**src/rtl/qoa_slice_sequencer.sv**
```systemverilog
// Purpose: sequences LMS state loads and QOA slice residuals into a byte-strobed decoder and streams decoded samples.
// Latency: slice accept to first sample_valid is WAIT_CYCLES+10 cycles; each further residual adds WAIT_CYCLES+11 plus any output stall.
// Backpressure: inputs are accepted only in IDLE; sample_valid holds the sample until sample_ready. Optional macro QOA_SEQ_SAMPLE_COUNT_EN.
module qoa_slice_sequencer #(
    parameter int unsigned WAIT_CYCLES = 80
) (
    input  logic         sys_clk,
    input  logic         sys_rst,
    input  logic         lms_valid,
    output logic         lms_ready,
    input  logic [127:0] lms_data,
    input  logic         slice_valid,
    output logic         slice_ready,
    input  logic [63:0]  slice_data,
    output logic         dec_data_rdy,
    output logic [7:0]   dec_spi_in,
    input  logic [15:0]  dec_spi_out,
    output logic         sample_valid,
    input  logic         sample_ready,
    output logic [15:0]  sample_data,
    output logic         busy,
    output logic [31:0]  sample_count
);

    typedef enum logic [3:0] {
        IDLE, LMS_CMD, LMS_HI, LMS_LO, SMP_CMD, SMP_WAIT, RD_CMD, RD_HI, RD_LO, OUT
    } state_t;

    localparam logic [7:0] WAIT_LAST = 8'(WAIT_CYCLES);

    state_t       state;
    logic [127:0] lms_sh;     // LMS words, consumed 16 bits at a time from the bottom
    logic [2:0]   trip_idx;   // triplet index: [2] selects weights, [1:0] the tap
    logic [3:0]   sf;
    logic [59:0]  res_sh;     // residuals, current one always at [59:57]
    logic [4:0]   res_idx;
    logic [7:0]   wait_cnt;

    // Only the low byte of the readback carries data.
    logic unused_spi_hi;
    assign unused_spi_hi = ^dec_spi_out[15:8];

    assign lms_ready   = (state == IDLE);
    assign slice_ready = (state == IDLE);
    assign busy        = (state != IDLE);

    // Main sequencer; a byte strobe is only raised when the strobe was low the cycle before, which guarantees a gap.
    always_ff @(posedge sys_clk or posedge sys_rst) begin
        if (sys_rst) begin
            state        <= IDLE;
            dec_data_rdy <= 1'b0;
            dec_spi_in   <= 8'h00;
            sample_valid <= 1'b0;
            sample_data  <= 16'h0000;
            lms_sh       <= '0;
            trip_idx     <= '0;
            sf           <= '0;
            res_sh       <= '0;
            res_idx      <= '0;
            wait_cnt     <= '0;
        end else begin
            dec_data_rdy <= 1'b0;
            dec_spi_in   <= 8'h00;
            case (state)
                IDLE: begin
                    if (lms_valid) begin
                        lms_sh   <= lms_data;
                        trip_idx <= '0;
                        state    <= LMS_CMD;
                    end else if (slice_valid) begin
                        sf      <= slice_data[63:60];
                        res_sh  <= slice_data[59:0];
                        res_idx <= '0;
                        state   <= SMP_CMD;
                    end
                end
                LMS_CMD: begin
                    if (!dec_data_rdy) begin
                        dec_data_rdy <= 1'b1;
                        dec_spi_in   <= {4'b0000, trip_idx[1:0], trip_idx[2], 1'b0};
                        state        <= LMS_HI;
                    end
                end
                LMS_HI: begin
                    if (!dec_data_rdy) begin
                        dec_data_rdy <= 1'b1;
                        dec_spi_in   <= lms_sh[15:8];
                        state        <= LMS_LO;
                    end
                end
                LMS_LO: begin
                    if (!dec_data_rdy) begin
                        dec_data_rdy <= 1'b1;
                        dec_spi_in   <= lms_sh[7:0];
                        lms_sh       <= lms_sh >> 16;
                        trip_idx     <= trip_idx + 3'd1;
                        state        <= (trip_idx == 3'd7) ? IDLE : LMS_CMD;
                    end
                end
                SMP_CMD: begin
                    if (!dec_data_rdy) begin
                        dec_data_rdy <= 1'b1;
                        dec_spi_in   <= {sf, res_sh[59:57], 1'b1};
                    end else begin
                        wait_cnt <= '0;
                        state    <= SMP_WAIT;
                    end
                end
                SMP_WAIT: begin
                    // First cycle here is the gap after the command strobe, then WAIT_CYCLES idle cycles.
                    if (wait_cnt == WAIT_LAST) begin
                        state <= RD_CMD;
                    end else begin
                        wait_cnt <= wait_cnt + 8'd1;
                    end
                end
                RD_CMD: begin
                    dec_data_rdy <= 1'b1;
                    dec_spi_in   <= 8'h80;
                    state        <= RD_HI;
                end
                RD_HI: begin
                    if (!dec_data_rdy) begin
                        sample_data[15:8] <= dec_spi_out[7:0];
                        dec_data_rdy      <= 1'b1;
                        state             <= RD_LO;
                    end
                end
                RD_LO: begin
                    // Third strobe is a dummy that returns the decoder to its wait state.
                    if (!dec_data_rdy) begin
                        sample_data[7:0] <= dec_spi_out[7:0];
                        dec_data_rdy     <= 1'b1;
                        state            <= OUT;
                    end
                end
                OUT: begin
                    if (dec_data_rdy) begin
                        sample_valid <= 1'b0;
                    end else if (!sample_valid) begin
                        sample_valid <= 1'b1;
                    end else if (sample_ready) begin
                        sample_valid <= 1'b0;
                        if (res_idx == 5'd19) begin
                            state <= IDLE;
                        end else begin
                            res_idx <= res_idx + 5'd1;
                            res_sh  <= res_sh << 3;
                            state   <= SMP_CMD;
                        end
                    end
                end
                default: state <= IDLE;
            endcase
        end
    end

`ifdef QOA_SEQ_SAMPLE_COUNT_EN
    // Free-running count of delivered samples, wraps naturally at 2^32.
    always_ff @(posedge sys_clk or posedge sys_rst) begin
        if (sys_rst) begin
            sample_count <= 32'd0;
        end else if (state == OUT && sample_valid && sample_ready) begin
            sample_count <= sample_count + 32'd1;
        end
    end
`else
    assign sample_count = 32'd0;
`endif

endmodule

```
**config.mk**
```make
export PLATFORM = ihp-sg13g2
export DESIGN_NAME = qoa_slice_sequencer
export DESIGN_NICKNAME = d
export VERILOG_FILES = /design/src/rtl/qoa_slice_sequencer.sv
export SDC_FILE = /design/constraint.sdc
export NUM_CORES = 1
export LEC_CHECK = 0
export ABC_AREA = 1
export BUFFER_PORTS_ARGS = -buffer_cell sg13g2_buf_2
export CAP_MARGIN = 0
export CORE_MARGIN = 35
export CORE_UTILIZATION = 25
export CTS_CLUSTER_SIZE = 5
export DETAILED_ROUTE_END_ITERATION = 6
export PLACE_DENSITY = 0.46
export REMOVE_ABC_BUFFERS = 1
export SLEW_MARGIN = 20
export SYNTH_ARGS = -nofsm -noshare
export SYNTH_HDL_FRONTEND = slang
export SYNTH_SLANG_ARGS = --single-unit
```
**constraint.sdc**
```tcl
create_clock -name sys_clk -period 7.9 [get_ports sys_clk]
set_input_delay 0.395 -clock sys_clk [delete_from_list [all_inputs] [get_ports sys_clk]]
set_output_delay 0.395 -clock sys_clk [all_outputs]
set_load 0.03 [all_outputs]
```
==> impl_metrics.yaml, run 1 <==
status:
  outcome: "complete, no violations"
drt:
  ant_nets: 0
  wire_per_inst_um: 29.6
  firstDrtPassIters: 4
  wl_metal4_um: 381
  via_count: 9888
  wl_mm: 53.1
  drt_drc_violations_left: 0
  drt_iter0_markers: 309
  vias_per_cell: 5.52
  wl_metal2_mm: 26.0
  wl_metal3_mm: 26.8
die:
  taps: 0
  boundaryPins: 274
  num_rows: 77
  start_util: 0.256
  design.die.area_um2: 135000
  die_height_um: 368
  coreArea_um2: 86500
  die_x_um: 368
clocking:
  cts_resized: 0
  cts.path.max_buffers: 3
  cts_setup_buffers: 0
  cts_buffers: 57
  clk_pin_slew_ns: 0.02
  htreeDepth: 3
  clock_latency_ns: 0.28
  ctsHoldBuffers: 0
  cts.sinks: 238
  cts_tree: "done"
  root_buffer: "buf_16"
synthesis:
  avgSynthCellArea_um2: 15.5
  synth_area_um2: 22100
  yosysWarnings: 1
  synth_cells: 1427
  ys_ff_latch: 238
  synth_ff_type: "dfrbpq_1"
  ys_types: 28
  synth_seq_area_share: 0.527
critical_path:
  slowest_stage: "nor2_1"
  r2r_cells: 15
  cpLargestDelayFamily: "buffers and inverters"
  timing.rr.end: "lms_sh[89]$_DFFE_PP0P_"
  cp_cell_sequence: "buf_1 -> nand2_1 -> nor2_1 -> nand2_1 -> nand2b_2 -> buf_1 -> buf_1 -> buf_1 -> buf_1 -> buf_1 -> buf_1 -> buf_1 -> buf_1 -> nor2_1 -> a21oi_1"
  criticalPathCategory: "reg -> reg"
  start_kind: "flip-flop"
  critPathMaxStageDelay_ns: 0.27
  crit_path_frequent_cell: "buf_1"
  path_max_fanout: 7
  crit_buf_inv: 9
  r2r_start: "state[0]$_DFFE_PP0P_"
  arrival_ns: 2.76
  worst-r2r-setup-slack_ns: 5.29
  crit_required_ns: 8.05
  end_kind: "flip-flop"
placement:
  gp_congestion: 0.547
  port_buffers: 233
  dp_hpwl_mm: 42.8
global_routing:
  grt_usage: 0.0501
  grt_start_max_net_pins: 9
  gr-total-overflow: 0
  grt_pass1_wl_mm: 77.8
  antenna_found_initial: 0
  grt_pass1_vias: 10900
flow_run:
  cap_viol_max_count: 0
timing:
  final_max_slew_viol_count: 0
  timing.hold.ws_ns: 0.289
  setup-violations-final: 0
  fmax_mhz: 383
  min_period_ns: 2.61
  fin_crit_sh: 0.330
  grt_setup_unrepaired: "false"
  skew_ns: 0.00742
  worst_slew_pin_slew_ns: 0.369
  slew-limit-headroom: 0.853
  fanout_violations: 0
  hold_violations: 0
  finalSetupTns_ns: 0
layout:
  areaGrowthSynthToFinish_pct: 20.1
  finish.utilization: 0.307
  drive_gt1_frac: 0.195
  final_cell_mix: "o21ai_1, nand2_1, dfrbpq_1"
  final_common_cell: "o21ai_1"
  num-fill-cells: 5820
  final_nets: 2006
  n_antenna_cell: 0
min_path:
  holdPathStages: 3
  hold_end: "res_sh[1]$_DFFE_PP0P_"
  worst_hold_path_type: "in -> reg"
  worstHoldStart: "slice_data[1]"
pwr:
  power_frac_comb: 0.240
  seqPwrFrac: 0.478
  power_leakage_uw: 3.89
  power_switching_uw: 1420
  powerDensity_nw_per_um2: 200
  vdd_drop_max_mv: 2.69
  switching_share: 0.268
  pwr-share-clk: 0.281
  p_int_uw: 3880
[worst max-delay path by stage]
stage | start | slack, ns | depth (start not counted) | endpoint
2_1_floorplan | sys_rst | 3.27 | 1 | dec_data_rdy$_DFF_PP0_
3_3_place_gp | sys_rst | 5.22 | 10 | lms_sh[121]$_DFFE_PP0P_
3_5_place_dp | sys_rst | 5.23 | 10 | lms_sh[124]$_DFFE_PP0P_
4_1_cts | state[0]$_DFFE_PP0P_ | 5.25 | 15 | lms_sh[89]$_DFFE_PP0P_
5_1_grt | state[0]$_DFFE_PP0P_ | 4.98 | 15 | lms_sh[89]$_DFFE_PP0P_
6_report | state[0]$_DFFE_PP0P_ | 5.29 | 15 | lms_sh[89]$_DFFE_PP0P_
[registers in the layout (all words and copies together) (netlist names)]
signal and count:
trip_idx 3, dec_spi_in 8, sample_valid 1, state 4, dec_data_rdy 1, lms_sh 128
res_sh 60, sf 4, sample_data 16, wait_cnt 8, res_idx 5
[worst min-delay path: cells and delay by family]
| family | cells | cell delay (ns) |
|---|---|---|
| buffers and inverters | 1 | 0.06 |
| AOI/OAI and AO/OA | 1 | 0.04 |
| and+or+nand+nor | 1 | 0.04 |
[layout make-up]
cell class,count,area [um^2],area share
clock buffers,57,2590,0.0973
clock inverters,1,7.26,0.000273
inverters,136,742,0.0279
multi-input cells,930,8040,0.303
flip-flops and latches,238,11700,0.439
tie cells,32,232,0.00874
repair buffers,398,3310,0.125
[layer usage]
metal,track usage,vias to the layer above,share of wire
Metal5,0,-,0
Metal4,0,0,0.0072
Metal3,0.0929,39,0.50
Metal2,0.109,4387,0.49
Metal1,-,5462,-
[kinds of logic after synthesis]
kind of cell / synth area share
flip-flops: 0.527
other: 0.000328
AND/OR/NAND/NOR: 0.185
multiplexers: 0.00246
buffers and inverters: 0.110
AO/OA/AOI/OAI: 0.174
XOR/XNOR: 0.00131
[synthesized netlist by cell type, types with 8 or more instances]
library cell  count  area [um^2]
nand2_2          19          207
buf_2            12          109
nand3_1          25          227
nand2b_1         87          789
buf_8            31          731
nor2_2           20          218
o21ai_1         295         2680
nor2_1          108          784
buf_1            67          486
nor3_1            8         72.6
a21oi_1          94          853
a21oi_2          16          232
inv_1           135          735
nand2_1         240         1740
dfrbpq_1        238        11700
[through the flow]
stage	std cells	total power (uW)	worst slack, ns	instance area, um^2
2_1_floorplan	1336	3560	3.27	20700
3_3_place_gp	1734	3830	5.22	24000
3_5_place_dp	1734	3850	5.23	24000
4_1_cts	1792	5370	5.25	26600
5_1_grt	1792	5620	4.98	26600
6_report	1792	5310	5.29	26600
[power groups by stage]
| stage | Combinational (uW) | Sequential [uW] | Clock (uW) |
|---|---|---|---|
| after global placement | 1280 | 2550 | 0 |
| after floorplan | 970 | 2590 | 0 |
| after CTS | 1300 | 2550 | 1520 |
| after detailed placement | 1290 | 2560 | 0 |
| after global routing | 1470 | 2580 | 1570 |
| final | 1280 | 2540 | 1490 |
No activity file was read; power rests on OpenSTA's default activity.
==> run 2: changes to the inputs <==
--- a/config.mk
+++ b/config.mk
@@ -12,7 +12,7 @@
 export CORE_UTILIZATION = 25
 export CTS_CLUSTER_SIZE = 5
 export DETAILED_ROUTE_END_ITERATION = 6
-export PLACE_DENSITY = 0.46
+export PLACE_DENSITY = 0.48
 export REMOVE_ABC_BUFFERS = 1
 export SLEW_MARGIN = 20
 export SYNTH_ARGS = -nofsm -noshare
==> constraint.sdc (replaced) <==
create_clock -name sys_clk -period 2.23 [get_ports sys_clk]
set_input_delay 0.1115 -clock sys_clk [delete_from_list [all_inputs] [get_ports sys_clk]]
set_output_delay 0.1115 -clock sys_clk [all_outputs]
set_load 0.03 [all_outputs]
==> impl_metrics.yaml, run 2 (synthesis results as in run 1) <==
placement:
  dp.cells: 1758
  dp_hpwl_mm: 43.2
  dpl_cell_area_um2: 24300
  gp_congestion: 0.553
  port_buffers: 233
min_path:
  worst_hold_path_type: "in -> reg"
clocking:
  htreeDepth: 3
  clock_latency_ns: 0.27
  cts.path.max_buffers: 3
  clk_pin_slew_ns: 0.02
  cts_buffers: 57
  root_buffer: "buf_16"
  cts_tree: "done"
  cts.sinks: 238
  cts_setup_buffers: 0
critical_path:
  crit_buf_inv: 4
  end_kind: "flip-flop"
  start_kind: "flip-flop"
  cpLargestDelayFamily: "buffers and inverters"
  slowest_stage: "buf_1"
  cp_cell_sequence: "buf_1 -> nand2_1 -> nor2_1 -> nand2_1 -> nand2b_2 -> buf_4 -> buf_1 -> buf_1 -> nor2_1 -> a21oi_1"
  crit_path_frequent_cell: "buf_1"
  criticalPathCategory: "reg -> reg"
  arrival_ns: 1.85
  path_max_fanout: 8
  critPathMaxStageDelay_ns: 0.20
  crit_required_ns: 2.38
flow_run:
  cap_viol_max_count: 0
drt:
  wl_mm: 53.9
  wire_per_inst_um: 29.3
  vias_per_cell: 5.56
  firstDrtPassIters: 5
  ant_nets: 0
  drt_drc_violations_left: 0
  drt_iter0_markers: 394
  via_count: 10200
layout:
  regMostFlops: "lms_sh"
  largest_register_ffs: 128
  final_common_cell: "o21ai_1"
  n_antenna_cell: 0
  final_cell_mix: "o21ai_1, nand2_1, buf_2"
  multi_input_area_um2: 8040
  final_nets: 2052
  fin_cells: 1838
  register_area_um2: 11700
  top_regs: "lms_sh x128, res_sh x60, sample_data x16"
  areaGrowthSynthToFinish_pct: 22.9
  stdcell_area_um2: 27200
  num-fill-cells: 5793
  drive_gt1_frac: 0.197
timing:
  fanout_violations: 0
  fmax_mhz: 586
  fin_crit_sh: 0.766
  min_period_ns: 1.71
  hold_violations: 0
  slew-limit-headroom: 0.884
  final_max_slew_viol_count: 0
  worst_slew_pin_slew_ns: 0.291
  finalSetupTns_ns: 0
  grt_setup_unrepaired: "false"
  skew_ns: 0.00805
  setup-violations-final: 0
die:
  design.die.area_um2: 135000
  num_rows: 77
  boundaryPins: 274
  coreArea_um2: 86500
  start_util: 0.256
  taps: 0
  die_x_um: 368
  die_height_um: 368
pwr:
  power_leakage_uw: 3.87
  vdd_drop_max_mv: 11.9
  powerDensity_nw_per_um2: 699
global_routing:
  grt_usage: 0.0511
  grt_start_max_net_pins: 9
  gr-total-overflow: 0
  grt_pass1_vias: 11100
  grt_pass1_wl_mm: 79.7
  antenna_found_initial: 0
status:
  outcome: "complete, no violations"
==> run 2: final cells by class <==
class	instances	share of cell area
sequential	238	0.429
timing repair buffer	444	0.145
clock buffer	57	0.0950
tie	32	0.00854
inverter	136	0.0273
multi-input combinational	930	0.296
clock inverter	1	0.000267
==> run 2: where the power goes <==
part / total, uW / switching, uW / internal [uW]
Sequential: 9000 / 519 / 8480
Combinational: 4720 / 3020 / 1700
Clock: 5310 / 1600 / 3710
==> run 2: per-stage QoR <==
step | total power [uW] | util | hold WS [ns] | setup WS, ns
final | 19000 | 0.315 | 0.0336 | 0.522
after detailed placement | 13800 | 0.280 | 0.280 | 0.499
after global routing | 20100 | 0.315 | 0.000509 | 0.324
after global placement | 13700 | 0.280 | 0.278 | 0.517
after floorplan | 12600 | - | 0.211 | -2.11
after CTS | 19200 | 0.315 | 0.00291 | 0.483
==> run 2: what timing repair did <==
action,CTS,global route
hold buffers,22,0
gates resized for setup,0,0
hold endpoints to repair,22,0
==> run 2: path summary, 6_finish.rpt <==
path                                                 start                     endpoint  slack, ns  cells after the start
worst max-delay path                  state[0]$_DFFE_PP0P_       lms_sh[90]$_DFFE_PP0P_       0.52                     10
worst min-delay path                        dec_spi_out[5]  sample_data[13]$_DFFE_PP0P_       0.03                      3
worst max register to register        state[0]$_DFFE_PP0P_       lms_sh[90]$_DFFE_PP0P_       0.52                     10
worst min register to register  sample_data[8]$_DFFE_PP0P_   sample_data[8]$_DFFE_PP0P_       0.28                      2
max in group asynchronous                          sys_rst   sample_data[1]$_DFFE_PP0P_       1.29                      5
min in group asynchronous                          sys_rst        res_sh[2]$_DFFE_PP0P_       0.35                      3
==> run 2: tightest hold or removal path: stages <==
cell and delay (ns):
buf_2 0.06, inv_1 0.04, o21ai_1 0.06
==> run 2: routing by layer <==
layer	vias up	track usage	wire length (um)
Metal2	4607	0.109	26500
Metal3	39	0.0960	27200
Metal1	5568	-	-
Metal5	-	0	7
Metal4	2	0	147
